$ cat src/rtl/soma_sched_pkg.sv
// rtl/soma_sched_pkg.sv - shared FSM state type and default widths for soma_scheduler
package soma_sched_pkg;

  typedef enum logic [1:0] {
    IDLE  = 2'd0,
    SCAN  = 2'd1,
    CLEAR = 2'd2,
    DRAIN = 2'd3
  } state_e;

  localparam int NNW_DEF        = 12;
  localparam int FIFO_DEPTH_DEF = 8;
  localparam int FAW_DEF        = 3;

endpackage

$ cat src/rtl/soma_scheduler_sync_fifo.sv
// rtl/soma_scheduler_sync_fifo.sv - sync_fifo: first-word-fall-through FIFO with occupancy count
module sync_fifo #(
  parameter int W     = 12,
  parameter int DEPTH = 8,
  parameter int AW    = 3
) (
  input  logic          clk_i,
  input  logic          rst_i,
  input  logic          push_i,
  input  logic [W-1:0]  wdata_i,
  input  logic          pop_i,
  output logic [W-1:0]  rdata_o,
  output logic          valid_o,
  output logic [AW:0]   count_o
);

  localparam logic [AW:0] FULL_CNT = (AW+1)'(DEPTH);

  logic [W-1:0]  mem_q [DEPTH];
  logic [AW-1:0] wr_ptr_q;
  logic [AW-1:0] rd_ptr_q;
  logic [AW:0]   count_q;
  logic          do_push;
  logic          do_pop;

  // A push into a full FIFO is accepted only when a pop frees the slot in the same cycle.
  assign do_pop  = pop_i && (count_q != '0);
  assign do_push = push_i && ((count_q != FULL_CNT) || do_pop);

  // Storage array; contents are qualified by count, so no reset is needed.
  always_ff @(posedge clk_i) begin
    if (do_push) begin
      mem_q[wr_ptr_q] <= wdata_i;
    end
  end

  // Pointer and occupancy tracking; pointers wrap naturally since DEPTH is a power of two.
  always_ff @(posedge clk_i) begin
    if (rst_i) begin
      wr_ptr_q <= '0;
      rd_ptr_q <= '0;
      count_q  <= '0;
    end else begin
      if (do_push) wr_ptr_q <= wr_ptr_q + AW'(1);
      if (do_pop)  rd_ptr_q <= rd_ptr_q + AW'(1);
      case ({do_push, do_pop})
        2'b10:   count_q <= count_q + (AW+1)'(1);
        2'b01:   count_q <= count_q - (AW+1)'(1);
        default: count_q <= count_q;
      endcase
    end
  end

  assign valid_o = (count_q != '0);
  assign rdata_o = valid_o ? mem_q[rd_ptr_q] : '0;
  assign count_o = count_q;

endmodule

$ cat src/rtl/soma_scheduler.sv
// rtl/soma_scheduler.sv - timestep scan / Vm clear sequencer with spike FIFO; option SOMA_SCHED_SPK_CNT_EN
module soma_scheduler
  import soma_sched_pkg::*;
#(
  parameter int NNW        = NNW_DEF,
  parameter int FIFO_DEPTH = FIFO_DEPTH_DEF,
  parameter int FAW        = FAW_DEF
) (
  input  logic           clk_soma,
  input  logic           rst,
  input  logic           tick,
  input  logic           clear_req,
  input  logic [NNW-1:0] neuron_num,
  output logic           busy,
  output logic           done,
  output logic           tick_overrun,
  output logic           config_soma_vld,
  output logic [NNW-1:0] config_soma_vm_addr,
  output logic           config_soma_clear,
  output logic           sd_rd_en,
  output logic [NNW-1:0] sd_rd_addr,
  input  logic           soma_spk_out_fire,
  output logic           spk_valid,
  output logic [NNW-1:0] spk_addr,
  input  logic           spk_ready,
`ifdef SOMA_SCHED_SPK_CNT_EN
  output logic [NNW:0]   spk_cnt,
`endif
  input  logic           host_req,
  output logic           host_gnt
);

  localparam logic [FAW+1:0] DEPTH_W = (FAW+2)'(FIFO_DEPTH);

  state_e         state_q;
  logic [NNW-1:0] addr_q;
  logic [NNW-1:0] num_q;
  logic           done_q;
  logic           overrun_q;
  logic           inflight_q;
  logic [NNW-1:0] inflight_addr_q;

  logic [FAW:0]   fifo_count;
  logic [FAW+1:0] occupancy;
  logic           room;
  logic           issue_scan;
  logic           issue_clear;
  logic           last_addr;
  logic           start_scan;
  logic           start_clear;
  logic           drop;
  logic           fifo_push;
  logic           fifo_pop;

  // A scan strobe is only issued when its possible spike, plus the one still in flight, fits.
  assign occupancy   = {1'b0, fifo_count} + {{(FAW+1){1'b0}}, inflight_q};
  assign room        = (occupancy < DEPTH_W);
  assign issue_scan  = (state_q == SCAN) && room;
  assign issue_clear = (state_q == CLEAR);
  assign last_addr   = (addr_q == (num_q - NNW'(1)));

  // Clear wins over tick in IDLE; anything arriving outside IDLE is lost and flagged.
  assign start_clear = (state_q == IDLE) && clear_req;
  assign start_scan  = (state_q == IDLE) && tick && !clear_req;
  assign drop        = (state_q != IDLE) ? (tick || clear_req) : (tick && clear_req);

  // Sweep sequencer: address counter, latched sweep length, done pulse and sticky overrun.
  always_ff @(posedge clk_soma) begin
    if (rst) begin
      state_q   <= IDLE;
      addr_q    <= '0;
      num_q     <= '0;
      done_q    <= 1'b0;
      overrun_q <= 1'b0;
    end else begin
      done_q <= 1'b0;
      if (drop) overrun_q <= 1'b1;
      case (state_q)
        IDLE: begin
          if (start_clear || start_scan) begin
            addr_q <= '0;
            num_q  <= neuron_num;
            if (neuron_num == '0) state_q <= DRAIN;
            else                  state_q <= start_clear ? CLEAR : SCAN;
          end
        end
        SCAN, CLEAR: begin
          if (issue_scan || issue_clear) begin
            if (last_addr) state_q <= DRAIN;
            else           addr_q  <= addr_q + NNW'(1);
          end
        end
        DRAIN: begin
          state_q <= IDLE;
          done_q  <= 1'b1;
        end
        default: state_q <= IDLE;
      endcase
    end
  end

  // Remember the previous scan strobe so its fire result can be matched to its address.
  always_ff @(posedge clk_soma) begin
    if (rst) begin
      inflight_q      <= 1'b0;
      inflight_addr_q <= '0;
    end else begin
      inflight_q      <= issue_scan;
      inflight_addr_q <= addr_q;
    end
  end

  assign fifo_push = inflight_q && soma_spk_out_fire;
  assign fifo_pop  = spk_valid && spk_ready;

  sync_fifo #(
    .W     (NNW),
    .DEPTH (FIFO_DEPTH),
    .AW    (FAW)
  ) u_spk_fifo (
    .clk_i   (clk_soma),
    .rst_i   (rst),
    .push_i  (fifo_push),
    .wdata_i (inflight_addr_q),
    .pop_i   (fifo_pop),
    .rdata_o (spk_addr),
    .valid_o (spk_valid),
    .count_o (fifo_count)
  );

`ifdef SOMA_SCHED_SPK_CNT_EN
  logic [NNW:0] spk_cnt_q;

  // Saturating count of fires captured since the most recent scan started.
  always_ff @(posedge clk_soma) begin
    if (rst || start_scan) begin
      spk_cnt_q <= '0;
    end else if (fifo_push && (spk_cnt_q != '1)) begin
      spk_cnt_q <= spk_cnt_q + (NNW+1)'(1);
    end
  end

  assign spk_cnt = spk_cnt_q;
`endif

  assign busy                = (state_q != IDLE);
  assign done                = done_q;
  assign tick_overrun        = overrun_q;
  assign config_soma_vld     = issue_scan || issue_clear;
  assign config_soma_vm_addr = addr_q;
  assign config_soma_clear   = (state_q == CLEAR);
  assign sd_rd_en            = issue_scan;
  assign sd_rd_addr          = addr_q;
  assign host_gnt            = host_req && (state_q == IDLE) && !tick && !clear_req;

endmodule
$ cat config.mk
export PLATFORM = ihp-sg13g2
export DESIGN_NAME = soma_scheduler
export DESIGN_NICKNAME = d
export VERILOG_FILES = /design/src/rtl/soma_sched_pkg.sv /design/src/rtl/soma_scheduler_sync_fifo.sv /design/src/rtl/soma_scheduler.sv
export SDC_FILE = /design/constraint.sdc
export NUM_CORES = 1
export LEC_CHECK = 0
export BUFFER_PORTS_ARGS = -buffer_cell sg13g2_buf_1
export CORE_UTILIZATION = 40
export CTS_CLUSTER_SIZE = 6
export DETAILED_ROUTE_END_ITERATION = 8
export HOLD_SLACK_MARGIN = 0.12
export PLACE_DENSITY_LB_ADDON = 0.2
export SYNTH_ARGS = -nofsm -noshare
export SYNTH_HDL_FRONTEND = slang
export SYNTH_SLANG_ARGS = --single-unit
export TNS_END_PERCENT = 50
$ cat constraint.sdc
create_clock -name clk_soma -period 1.65 [get_ports clk_soma]
set_input_delay 0.4125 -clock clk_soma [delete_from_list [all_inputs] [get_ports clk_soma]]
set_output_delay 0.4125 -clock clk_soma [all_outputs]
set_load 0.02 [all_outputs]
==> flow_summary.rst, run 1 <==
.. list-table::
   :header-rows: 1

   * - Metric
     - Value
   * - Critical Path Sink Type
     - primary output
   * - Clock buffers created by TritonCTS
     - 49
   * - Reg-to-reg endpoint
     - config_soma_vm_addr[8]
   * - Final routed wirelength across all metal layers
     - 24690 um
   * - Initial cell density of the core
     - 40.56%
   * - Capture point of the critical path
     - spk_addr[0]
   * - Net switching power
     - 1.898 mW
   * - Layout fillers
     - 1955
   * - Maximum clock rate
     - 609.5 MHz
   * - Total area of multi-input combinational cells
     - 0.005886 sq mm
   * - Clock slew at the register clock pins of the worst setup and hold paths
     - 0.03 ns
   * - Antenna violations before repair
     - 0
   * - Sequential standard cell area
     - 0.007356 sq mm
   * - Area after detailed placement
     - 0.01535 sq mm
   * - Dpl hpwl
     - 18500 um
   * - I/O pin count
     - 63
   * - Max-cap violations
     - 0
   * - Number of port buffers
     - 62
   * - Arrival time at the worst endpoint
     - 1.23 ns
   * - Hold_ws
     - 0.2287 ns
   * - Clock latency of the later-clocked register in the worst-skew pair
     - 0.38 ns
   * - FF-to-FF Start
     - num_q[2]
   * - Die X
     - 222.3 um
   * - Routed vias/inst
     - 5.658
   * - Number of instances in the synthesized netlist
     - 688
   * - Highest ir drop seen on vdd
     - 0.007492 V
   * - Number of max-fanout violations in the final report
     - 1
   * - Count of nets after finishing
     - 961
   * - Detail Route Metal3 WL
     - 11440 um
   * - Final hold vios
     - 0
   * - Critical path startpoint category
     - register
   * - Flop pwr share
     - 50.1%
   * - Critical path fanouts, max
     - 8
   * - Final clock skew
     - 0.01752 ns
   * - Setup total negative slack
     - 0 ns
   * - Reg2reg setup slack
     - 0.12 ns
   * - Root cell of the clock tree
     - sg13g2_buf_8
   * - Setup-violating endpoint count in the final report
     - 0
   * - Global route total overflow
     - 0
   * - Clock Power Share
     - 40.5%
   * - Number of cells on the worst reg-to-reg path
     - 7
   * - Number of H-tree branching levels
     - 5
   * - Power density over the cells
     - 592.2 mW/mm^2
   * - Portion of total power attributed to combinational logic
     - 9.4%
   * - Hold Path Class
     - input pin to register
   * - Via count of the first global-routing pass
     - 5717
   * - Number of warnings issued by yosys
     - 1
   * - Vert. Die Dim
     - 222.3 um
   * - Tap cell count
     - 0
   * - Total internal power
     - 8.375 mW
   * - Detailed-route via count
     - 5375
   * - Average footprint of a synthesized cell
     - 20.39 sq um
   * - Fin crit period
     - 1.641 ns
   * - Critical Setup Path Class
     - register to primary output
   * - DR WL/cell
     - 25.99 um
   * - Library cells used by synthesis
     - 37
   * - Signed area change from the synthesized netlist to the final layout
     - 23.67%
   * - DRT antenna net count
     - 0
   * - Count of pins over their slew limit
     - 0
   * - Synth Cell Area
     - 0.01403 sq mm
   * - Final weighted congestion in routability-driven placement
     - 0.5163
   * - TritonCTS clock tree
     - done
   * - GR Util All Layers
     - 6.941%
   * - Wire length of the first global-routing pass
     - 38830 um
   * - Number of storage elements in the synthesis netlist
     - 150
   * - Post-layout power
     - 10.27 mW
   * - Failing checks
     - fanout limit
   * - Placement row count
     - 49
   * - # DRC
     - 0
   * - Die area
     - 0.04940 sq mm
   * - Setup repair after global routing missed its margin
     - true
   * - Crit share post-route
     - 99.44%
   * - Required time at the endpoint of the critical path
     - 1.24 ns
   * - Proportion of layout cells with a drive suffix above 1
     - 12.84%
   * - Core Footprint
     - 0.03458 sq mm
   * - Clock sinks
     - 150
   * - Iteration count of the initial detailed-routing pass
     - 4
   * - Status
     - finished, violations left
   * - Maximum number of pins on one net before global-route repair
     - 17
   * - Violation count after the first detailed-routing iteration
     - 239
   * - CTS Buffer Depth
     - 3
   * - Transition time of the tightest slew-check pin
     - 0.3409 ns
   * - Reported leakage power
     - 1181 nW
   * - WL Metal2
     - 12840 um
   * - Post-Layout Inst Area
     - 0.01735 sq mm
   * - Diode insertion count for antenna repair
     - 0
   * - Metal4 wire len
     - 399 um
   * - # hold bufs at CTS
     - 0
   * - Headroom to the max-slew limit
     - 86.40%
   * - Post-placement worst setup slack
     - 0.06098 ns
   * - Switching part of the total
     - 18.47%
   * - Final worst setup slack
     - 0.009282 ns
   * - Part of the Yosys area used for sequential elements
     - 52.39%
-- cell usage in the layout (no fill, tap or decap), types with 2 or more instances in the layout --
master / count
sg13g2_a21oi_2: 13
sg13g2_a21oi_1: 29
sg13g2_nand2_2: 10
sg13g2_tiehi: 150
sg13g2_xnor2_1: 13
sg13g2_buf_16: 18
sg13g2_nand3_1: 28
sg13g2_a21o_1: 13
sg13g2_buf_1: 97
sg13g2_or4_1: 3
sg13g2_or3_1: 2
sg13g2_and4_1: 4
sg13g2_buf_4: 3
sg13g2_and3_1: 4
sg13g2_inv_2: 2
sg13g2_buf_2: 18
sg13g2_buf_8: 49
sg13g2_nor4_1: 4
sg13g2_nand2b_1: 18
sg13g2_nand2_1: 43
sg13g2_mux4_1: 24
sg13g2_nor2b_1: 16
sg13g2_nand4_1: 19
sg13g2_xor2_1: 3
sg13g2_a22oi_1: 5
sg13g2_a221oi_1: 2
sg13g2_dfrbpq_1: 146
sg13g2_or2_1: 4
sg13g2_mux2_1: 101
sg13g2_nor3_1: 5
sg13g2_inv_1: 22
sg13g2_and2_1: 15
sg13g2_o21ai_1: 19
sg13g2_dfrbpq_2: 4
sg13g2_nand3b_1: 9
sg13g2_nor2_1: 30
-- layout make-up --
| cell class | count | area share, % |
|---|---|---|
| flip-flops and latches | 150 | 42.40 |
| multi-input cells | 441 | 33.93 |
| clock buffers | 49 | 8.671 |
| repair buffers | 136 | 7.949 |
| tie cells | 150 | 6.275 |
| inverters | 14 | 0.4602 |
| clock inverters | 10 | 0.3138 |
-- cells by family after synthesis --
group	Yosys count	share of synthesized area, %
DFF	150	52.39
and+or+nand+nor	219	14.23
xor gates and xnor gates	16	1.656
other	1	0.05174
buffers and inverters	96	6.338
muxes	125	19.58
AOI/OAI and AO/OA	81	5.755
-- synth_stat cells --
cell type / n / area, sq um
sg13g2_nand2b_1: 18 / 163.3
sg13g2_inv_1: 14 / 76.20
sg13g2_a21oi_2: 1 / 14.52
sg13g2_buf_1: 54 / 391.9
sg13g2_a21oi_1: 41 / 372.0
sg13g2_nor3_1: 5 / 45.36
sg13g2_nor2b_1: 16 / 145.2
sg13g2_nor3_2: 1 / 16.33
sg13g2_nor2_1: 30 / 217.7
sg13g2_tiehi: 1 / 7.258
sg13g2_buf_8: 6 / 141.5
sg13g2_and4_1: 4 / 58.06
sg13g2_xor2_1: 3 / 43.55
sg13g2_buf_16: 1 / 45.36
sg13g2_and2_1: 16 / 145.2
sg13g2_nor2b_2: 1 / 12.70
sg13g2_nand2_1: 53 / 384.7
sg13g2_nor4_2: 1 / 21.77
sg13g2_dfrbpq_1: 150 / 7348
sg13g2_xnor2_1: 13 / 188.7
sg13g2_or2_1: 4 / 36.29
sg13g2_a21o_1: 13 / 165.1
sg13g2_nor4_1: 4 / 43.55
sg13g2_buf_4: 8 / 116.1
sg13g2_nand4_1: 19 / 206.8
sg13g2_nand3_1: 28 / 254.0
sg13g2_or4_1: 3 / 43.55
sg13g2_mux4_1: 24 / 914.5
sg13g2_and3_1: 4 / 50.80
sg13g2_or3_1: 2 / 25.40
sg13g2_mux2_1: 101 / 1833
sg13g2_a221oi_1: 2 / 29.03
sg13g2_a22oi_1: 5 / 54.24
sg13g2_o21ai_1: 19 / 172.4
sg13g2_nor2_2: 1 / 10.89
sg13g2_nand3b_1: 9 / 114.3
sg13g2_buf_2: 13 / 117.9
-- routing by layer --
| layer | vias to the layer above | global-route usage (%) | part of all wire (%) |
|---|---|---|---|
| Metal1 | 2908 | - | - |
| Metal2 | 2394 | 16.62 | 52 |
| Metal3 | 71 | 11.61 | 46 |
| Metal4 | 2 | 0 | 1.6 |
| Metal5 | - | 0 | 0.028 |
-- worst min path at each step --
stage                  startpoint      endpoint  cells after the start
global route        neuron_num[5]      num_q[5]                      3
floorplan               num_q[11]     num_q[11]                      2
global placement     tick_overrun  tick_overrun                      2
detailed placement   tick_overrun  tick_overrun                      2
CTS                 neuron_num[5]      num_q[5]                      3
finish              neuron_num[5]      num_q[5]                      3
-- worst max-delay path, cell delays in order, from the launching register on --
cell and delay, ns:
sg13g2_dfrbpq_2 0.26, sg13g2_buf_16 0.13, sg13g2_mux4_1 0.25, sg13g2_nand2_2 0.05, sg13g2_a21oi_2 0.08, sg13g2_buf_8 0.09
-- metrics by stage --
stage / utilization, % / cells
after CTS: 49.68 / 948
after global routing: 50.16 / 950
after detailed placement: 44.39 / 886
final: 50.16 / 950
after floorplan: - / 837
after global placement: 44.39 / 886
-- power by group through the flow --
stage / sequential [mW] / clock [mW] / combinational, mW
floorplan: 5.15 / 0 / 0.740
global placement: 5.18 / 0 / 0.885
detailed placement: 5.19 / 0 / 0.885
CTS: 5.15 / 4.22 / 0.945
global route: 5.15 / 4.40 / 1.06
finish: 5.15 / 4.17 / 0.962
-- sequential cells by signal, summed over array words and instances (netlist names), named ones only --
register	flops
state_q	2
u_spk_fifo.wr_ptr_q	3
done	1
tick_overrun	1
u_spk_fifo.rd_ptr_q	3
u_spk_fifo.count_o	4
num_q	12
inflight_addr_q	12
u_spk_fifo.mem_q	96
inflight_q	1
config_soma_vm_addr	12
-- timing repair --
action	4_1_cts	5_1_grt
setup buffers	3	2
endpoints found under the setup margin	14	23
gates resized for setup	39	29
pin swaps	7	9
(Power assumes the default switching activity.)
==> run 2, diff against run 1 <==
REMOVE_ABC_BUFFERS = 1   (was not set)
==> flow_summary.rst, run 2 (synthesis results as in run 1) <==
.. list-table::
   :header-rows: 1

   * - Metric
     - Value
   * - Flop pwr share
     - 49.7% (-0.4 points)
   * - Net switching power
     - 1.907 mW (+0.50%)
   * - Critical Path Sink Type
     - primary output
   * - Final instance count without filler cells
     - 957 (+0.74%)
   * - Count of pins over their slew limit
     - 0 (unchanged)
   * - Portion of total power attributed to combinational logic
     - 10.2% (+0.8 points)
   * - Routed vias/inst
     - 5.558 (-1.8%)
   * - FF-to-FF Start
     - num_q[2]
   * - Clock buffers created by TritonCTS
     - 49 (unchanged)
   * - Critical path startpoint category
     - register
   * - CP max stage delay
     - 0.20 ns (-0.06 ns)
   * - Critical-path cell list
     - buf_8 -> buf_16 -> mux4_1 -> nand2_1 -> a21oi_2 -> buf_8
   * - Setup repair after global routing missed its margin
     - true
   * - Violation count after the first detailed-routing iteration
     - 195 (-18%)
   * - Headroom to the max-slew limit
     - 87.99% (+1.6 points)
   * - Maximum number of pins on one net before global-route repair
     - 17 (unchanged)
   * - Clock slew at the register clock pins of the worst setup and hold paths
     - 0.02 ns (about the same)
   * - Max-cap violations
     - 0 (unchanged)
   * - TritonCTS clock tree
     - done
   * - Via count of the first global-routing pass
     - 5718 (+0.017%)
   * - Number of port buffers
     - 62 (unchanged)
   * - Count of nets after finishing
     - 968 (+0.73%)
   * - Initial cell density of the core
     - 40.56% (unchanged)
   * - Final hold vios
     - 0 (unchanged)
   * - Highest ir drop seen on vdd
     - 0.007658 V (+2.2%)
   * - Largest register by flop count
     - u_spk_fifo.mem_q
   * - Hold Path Class
     - input pin to register
   * - Post-Place Cells
     - 888 (+0.23%)
   * - Required time at the endpoint of the critical path
     - 1.24 ns (about the same)
   * - Placement row count
     - 49 (unchanged)
   * - # DRC
     - 0 (unchanged)
   * - Detailed-route via count
     - 5319 (-1.0%)
   * - Root cell of the clock tree
     - sg13g2_buf_8
   * - Clock sinks
     - 150 (unchanged)
   * - Number of H-tree branching levels
     - 5 (unchanged)
   * - Die X
     - 222.3 um (unchanged)
   * - Clock latency of the later-clocked register in the worst-skew pair
     - 0.37 ns (about the same)
   * - Setup-violating endpoint count in the final report
     - 0 (unchanged)
   * - Core Footprint
     - 0.03458 sq mm (unchanged)
   * - Signed area change from the synthesized netlist to the final layout
     - 23.84%
   * - I/O pin count
     - 63 (unchanged)
   * - Failing checks
     - fanout limit
   * - Transition time of the tightest slew-check pin
     - 0.3012 ns (-0.03972 ns)
   * - Status
     - finished, violations left
   * - Master of the slowest instance on the critical path
     - sg13g2_dfrbpq_2
   * - Max reg flops
     - 96 (unchanged)
   * - Total internal power
     - 8.470 mW (+1.1%)
   * - Clock Power Share
     - 40.0% (-0.5 points)
   * - Diode insertion count for antenna repair
     - 0 (unchanged)
   * - Switching part of the total
     - 18.38% (-0.096 points)
   * - Most frequent standard cell in the layout excluding fill and tap cells
     - sg13g2_tiehi
   * - Final clock skew
     - 0.006557 ns (-0.01096 ns)
   * - Commonest cells after routing, fill and taps aside
     - sg13g2_tiehi (150), sg13g2_dfrbpq_1 (144), sg13g2_buf_1 (104)
   * - Number of max-fanout violations in the final report
     - 1 (unchanged)
   * - Power density over the cells
     - 597.5 mW/mm^2 (+0.88%)
   * - Global route total overflow
     - 0 (unchanged)
   * - DR WL/cell
     - 25.37 um (-2.4%)
   * - Wire length of the first global-routing pass
     - 38000 um (-2.1%)
   * - Family of cells with the greatest summed delay on the critical path
     - buffers and inverters
   * - Layout fillers
     - 1942 (-0.66%)
   * - Hold path start
     - neuron_num[9]
   * - Count of buffering cells on the critical path with inverters included
     - 3 (+1)
   * - CTS Buffer Depth
     - 3 (unchanged)
   * - Final routed wirelength across all metal layers
     - 24280 um (-1.7%)
   * - Final weighted congestion in routability-driven placement
     - 0.5309 (+2.8%)
   * - Iteration count of the initial detailed-routing pass
     - 4 (unchanged)
   * - Critical Setup Path Class
     - register to primary output
   * - Maximum clock rate
     - 606.1 MHz (-0.56%)
   * - Tap cell count
     - 0 (unchanged)
   * - GR Util All Layers
     - 6.724% (-0.22 points)
   * - Die area
     - 0.04940 sq mm (unchanged)
   * - Dpl hpwl
     - 17990 um (-2.8%)
   * - Post-layout power
     - 10.38 mW (+1.0%)
   * - Fin crit period
     - 1.650 ns (+0.009235 ns)
   * - Vert. Die Dim
     - 222.3 um (unchanged)
   * - Antenna violations before repair
     - 0 (unchanged)
   * - Most Frequent Cell on Critical Path
     - sg13g2_buf_8
   * - Reported leakage power
     - 1178 nW (-0.25%)
   * - Proportion of layout cells with a drive suffix above 1
     - 11.60% (-1.2 points)
   * - DRT antenna net count
     - 0 (unchanged)
   * - Crit share post-route
     - 100.0% (+0.56 points)
   * - Critical path fanouts, max
     - 7 (-1)
   * - Arrival time at the worst endpoint
     - 1.24 ns (about the same)
-- run 2: metrics by stage --
step                TNS [ns]  cell area [sq um]  hold WS, ns  setup slack (ns)  util, %
finish                     0              17370       0.2222        0.00004619    50.23
global route         -0.6466              17370       0.1901          -0.09621    50.23
CTS                 -0.09807              17190       0.2039          -0.02702    49.70
detailed placement         0              15420       0.3064           0.03882    44.58
global placement           0              15420       0.2989           0.02378    44.58
floorplan             -4.594              14300       0.2808           -0.2342        -
-- run 2: metal layers --
layer   routed length, um  GRT usage [%]
Metal5                  0              0
Metal4                319        0.03556
Metal3              10910          11.21
Metal2              13050          16.11
-- run 2: cell type report --
class | instances | area (sq um) | share of cell area [%]
clock inverters | 10 | 54.43 | 0.3133
multi-input cells | 441 | 5835 | 33.59
repair buffers | 143 | 1441 | 8.293
tie cells | 150 | 1089 | 6.267
clock buffers | 49 | 1504 | 8.659
inverters | 14 | 88.91 | 0.5118
flip-flops and latches | 150 | 7359 | 42.36
-- run 2: worst paths after layout --
check / end / slack (ns) / cells past startpoint
max: spk_addr[5] / 0.00005 / 6
min: num_q[9] / 0.22 / 3
max reg2reg: config_soma_vm_addr[10] / 0.12 / 9
min reg2reg: u_spk_fifo.mem_q[7][3] / 0.31 / 1
-- run 2: timing repair --
| item | CTS | global route |
|---|---|---|
| resized for setup | 27 | 25 |
| setup buffers | 6 | 4 |
| endpoints found under the hold margin | 0 | 0 |
| pin swaps | 3 | 3 |
| endpoints found under the setup margin | 14 | 14 |
| hold buffers | 0 | 0 |
-- run 2: worst register-to-register path: stages, from the launching register on --
cell	delay, ns
sg13g2_dfrbpq_1	0.19
sg13g2_buf_1	0.11
sg13g2_or4_1	0.23
sg13g2_nor4_1	0.17
sg13g2_a21oi_1	0.08
sg13g2_a22oi_1	0.13
sg13g2_buf_8	0.11
sg13g2_buf_1	0.16
sg13g2_a21o_1	0.15
sg13g2_nand3_1	0.07
-- run 2: power groups by stage --
| stage | Sequential, mW | Clock (mW) | Combinational [mW] |
|---|---|---|---|
| after floorplan | 5.22 | 0 | 0.537 |
| after CTS | 5.16 | 4.21 | 0.959 |
| after global placement | 5.20 | 0 | 0.878 |
| after detailed placement | 5.21 | 0 | 0.880 |
| after global routing | 5.17 | 4.38 | 1.16 |
| final | 5.16 | 4.15 | 1.06 |
==> run 3, diff against run 2 <==
ABC_AREA = 1   (was not set)
==> flow_summary.rst, run 3 <==
.. list-table::
   :header-rows: 1

   * - Metric
     - Value
   * - Clock latency of the later-clocked register in the worst-skew pair
     - 0.37 ns (about the same)
   * - Most frequently used cell type in the post-synthesis netlist
     - sg13g2_nand2_1
   * - Number of warnings issued by yosys
     - 1 (unchanged)
   * - Critical path startpoint category
     - register
   * - Master of the slowest instance on the critical path
     - sg13g2_dfrbpq_1
   * - Vert. Die Dim
     - 218.8 um (-1.5%)
   * - Iteration count of the initial detailed-routing pass
     - 4 (unchanged)
   * - Top cells by area in the synthesized netlist
     - sg13g2_dfrbpq_1 (54%), sg13g2_o21ai_1 (10%), sg13g2_nand2_1 (8.9%)
   * - Setup repair after global routing missed its margin
     - true
   * - Via count of the first global-routing pass
     - 6352 (+11%)
   * - Global route total overflow
     - 0 (unchanged)
   * - CP max stage delay
     - 0.18 ns (-0.02 ns)
   * - TritonCTS clock tree
     - done
   * - # hold bufs at CTS
     - 0 (unchanged)
   * - Proportion of layout cells with a drive suffix above 1
     - 13.11% (+1.5 points)
   * - Root cell of the clock tree
     - sg13g2_buf_8
   * - Transition time of the tightest slew-check pin
     - 0.3914 ns (+0.09025 ns)
   * - Final weighted congestion in routability-driven placement
     - 0.5119 (-3.6%)
   * - Clock buffers created by TritonCTS
     - 49 (unchanged)
   * - DRT antenna net count
     - 0 (unchanged)
   * - Headroom to the max-slew limit
     - 84.39% (-3.6 points)
   * - Signed area change from the synthesized netlist to the final layout
     - 30.27%
   * - Library cell with the largest summed area after synthesis
     - sg13g2_dfrbpq_1
   * - I/O pin count
     - 63 (unchanged)
   * - Core Footprint
     - 0.03327 sq mm (-3.8%)
   * - Critical Path Sink Type
     - register
   * - Top cells by count, synth
     - sg13g2_nand2_1 (166), sg13g2_o21ai_1 (152), sg13g2_dfrbpq_1 (150)
   * - Most frequent standard cell in the layout excluding fill and tap cells
     - sg13g2_nand2_1
   * - Placement row count
     - 48 (-2.0%)
   * - Highest ir drop seen on vdd
     - 0.01853 V (+140%)
   * - Fin crit period
     - 1.767 ns (+0.1170 ns)
   * - Antenna violations before repair
     - 0 (unchanged)
   * - Setup-violating endpoint count in the final report
     - 21 (+21)
   * - Area share of the largest cell type after synthesis
     - 54.36% (+2.0 points)
   * - Critical Setup Path Class
     - register to register
   * - Largest register by flop count
     - u_spk_fifo.mem_q
   * - Setup total negative slack
     - -1.335 ns (-1.335 ns)
   * - Reported leakage power
     - 1076 nW (-8.7%)
   * - Final worst setup slack
     - -0.1169 ns (-0.1170 ns)
   * - Diode insertion count for antenna repair
     - 0 (unchanged)
   * - Total area of multi-input combinational cells
     - 0.005338 sq mm (-8.5%)
   * - Family of cells with the greatest summed delay on the critical path
     - simple AND/OR/NAND/NOR gates
   * - Hold_ws
     - 0.2592 ns (+0.03704 ns)
   * - Average footprint of a synthesized cell
     - 15.09 sq um (-26%)
   * - Initial cell density of the core
     - 40.63% (+0.071 points)
   * - Clock sinks
     - 150 (unchanged)
   * - Max reg flops
     - 96 (unchanged)
   * - Number of max-fanout violations in the final report
     - 1 (unchanged)
   * - CTS Buffer Depth
     - 3 (unchanged)
   * - Number of instances in the synthesized netlist
     - 896 (+30%)
   * - Commonest cells after routing, fill and taps aside
     - sg13g2_nand2_1 (160), sg13g2_o21ai_1 (152), sg13g2_tiehi (150)
   * - Sequential standard cell area
     - 0.007352 sq mm (about the same)
   * - Final clock skew
     - 0.008534 ns (+0.001977 ns)
   * - Synth Cell Area
     - 0.01352 sq mm (-3.6%)
   * - GR Util All Layers
     - 6.961% (+0.24 points)
   * - Number of port buffers
     - 62 (unchanged)
   * - DR WL/cell
     - 20.62 um (-19%)
   * - Final hold vios
     - 0 (unchanged)
   * - Number of storage elements in the synthesis netlist
     - 150 (unchanged)
   * - Die area
     - 0.04789 sq mm (-3.1%)
   * - Detailed-route via count
     - 6362 (+20%)
   * - Routed vias/inst
     - 5.245 (-5.6%)
   * - Violation count after the first detailed-routing iteration
     - 248 (+27%)
   * - Clock slew at the register clock pins of the worst setup and hold paths
     - 0.03 ns (about the same)
   * - Part of the Yosys area used for sequential elements
     - 54.36% (+2.0 points)
   * - Number of H-tree branching levels
     - 5 (unchanged)
   * - Critical-path cell list
     - nor2_2 -> nand3_1 -> buf_2 -> nand3_1 -> nand2_1 -> nor2_2 -> nand2_2 -> nor2_2 -> nand2_2 -> nor2_2 -> nand2_1 -> nor2b_2 -> nand3_1 -> nand2_2 -> buf_2 -> nand2_2 -> a21oi_2
   * - Maximum clock rate
     - 565.9 MHz (-6.6%)
   * - Count of buffering cells on the critical path with inverters included
     - 2 (-1)
   * - Layout fillers
     - 1907 (-1.8%)
   * - Post-synth top flop
     - sg13g2_dfrbpq_1
   * - Arrival time at the worst endpoint
     - 2.00 ns (+0.76 ns)
   * - Hold Path Class
     - input pin to register
   * - Die X
     - 218.8 um (-1.5%)
   * - Max-cap violations
     - 0 (unchanged)
   * - Wire length of the first global-routing pass
     - 39220 um (+3.2%)
   * - Tap cell count
     - 0 (unchanged)
   * - Final routed wirelength across all metal layers
     - 25010 um (+3.0%)
   * - Failing checks
     - fanout limit, setup timing
   * - Maximum number of pins on one net before global-route repair
     - 17 (unchanged)
   * - Library cells used by synthesis
     - 29 (-22%)
   * - Crit share post-route
     - 107.1% (+7.1 points)
   * - Critical path fanouts, max
     - 5 (-2)
   * - Required time at the endpoint of the critical path
     - 1.89 ns (+0.65 ns)
   * - Status
     - finished, violations left
   * - Count of pins over their slew limit
     - 0 (unchanged)
   * - Dpl hpwl
     - 18580 um (+3.3%)
   * - Power density over the cells
     - 751.0 mW/mm^2 (+26%)
   * - # DRC
     - 0 (unchanged)
   * - Count of nets after finishing
     - 1224 (+26%)
run 3: cells by family (layout without fill, tap and decap cells):
| kind of cell | after synthesis | after routing | synth area share [%] |
|---|---|---|---|
| compound gates | 239 | 239 | 16.25 |
| xor+xnor | 12 | 12 | 1.289 |
| buf+inv | 149 | 317 | 6.913 |
| flops | 150 | 150 | 54.36 |
| mux | 12 | 12 | 1.611 |
| other cells | 1 | 150 | 0.05369 |
| simple gates | 333 | 333 | 19.52 |
run 3: report_power, final:
part | internal [mW] | switching, mW | total [mW]
Clock | 2.89 | 1.27 | 4.16
Combinational | 1.27 | 1.94 | 3.21
Sequential | 5.62 | 0.239 | 5.86
Total | 9.78 | 3.44 | 13.2
run 3: timing repair:
| action | 4_1_cts | 5_1_grt |
|---|---|---|
| setup endpoints to repair | 25 | 29 |
| pin swaps | 6 | 31 |
| resized for setup | 54 | 36 |
| setup buffers | 4 | 15 |
run 3: cell type report:
class | count | area share (%)
inverters | 88 | 2.834
clock buffers | 49 | 8.542
clock inverters | 10 | 0.3091
repair buffers | 170 | 10.07
multi-input cells | 596 | 30.31
tie cells | 150 | 6.182
flip-flops and latches | 150 | 41.75
run 3: path summary, 6_finish.rpt:
kind	startpoint	to	slack, ns	cells past startpoint
setup / recovery	num_q[0]	config_soma_vm_addr[11]	-0.12	17
hold / removal	neuron_num[6]	num_q[6]	0.26	3
setup reg to reg	num_q[0]	config_soma_vm_addr[11]	-0.12	17
hold reg to reg	u_spk_fifo.mem_q[1][3]	u_spk_fifo.mem_q[1][3]	0.29	2
run 3: worst reg2reg max path, stage delays in order, from the launching register on:
cell and delay, ns:
sg13g2_dfrbpq_1 0.18, sg13g2_nor2_2 0.09, sg13g2_nand3_1 0.18, sg13g2_buf_2 0.13, sg13g2_nand3_1 0.04, sg13g2_nand2_1 0.06
sg13g2_nor2_2 0.06, sg13g2_nand2_2 0.05, sg13g2_nor2_2 0.06, sg13g2_nand2_2 0.06, sg13g2_nor2_2 0.05, sg13g2_nand2_1 0.07
sg13g2_nor2b_2 0.06, sg13g2_nand3_1 0.18, sg13g2_nand2_2 0.13, sg13g2_buf_2 0.11, sg13g2_nand2_2 0.06, sg13g2_a21oi_2 0.08
run 3: metrics by stage:
stage	utilization (%)	power (mW)	cell area [sq um]	worst slack [ns]	std cells
floorplan	-	7.740	14150	-0.4979	984
global placement	46.32	8.713	15410	-0.01761	1135
detailed placement	46.32	8.744	15410	-0.08332	1135
CTS	52.08	13.09	17330	-0.1087	1198
global route	52.93	13.89	17610	-0.2485	1213
finish	52.93	13.22	17610	-0.1169	1213
run 3: metal layers:
layer / track usage, % / up-vias / wire length, um
Metal5: 0 / - / 2
Metal2: 17.24 / 2751 / 13730
Metal1: - / 3527 / -
Metal3: 11.22 / 82 / 10780
Metal4: 0 / 2 / 495
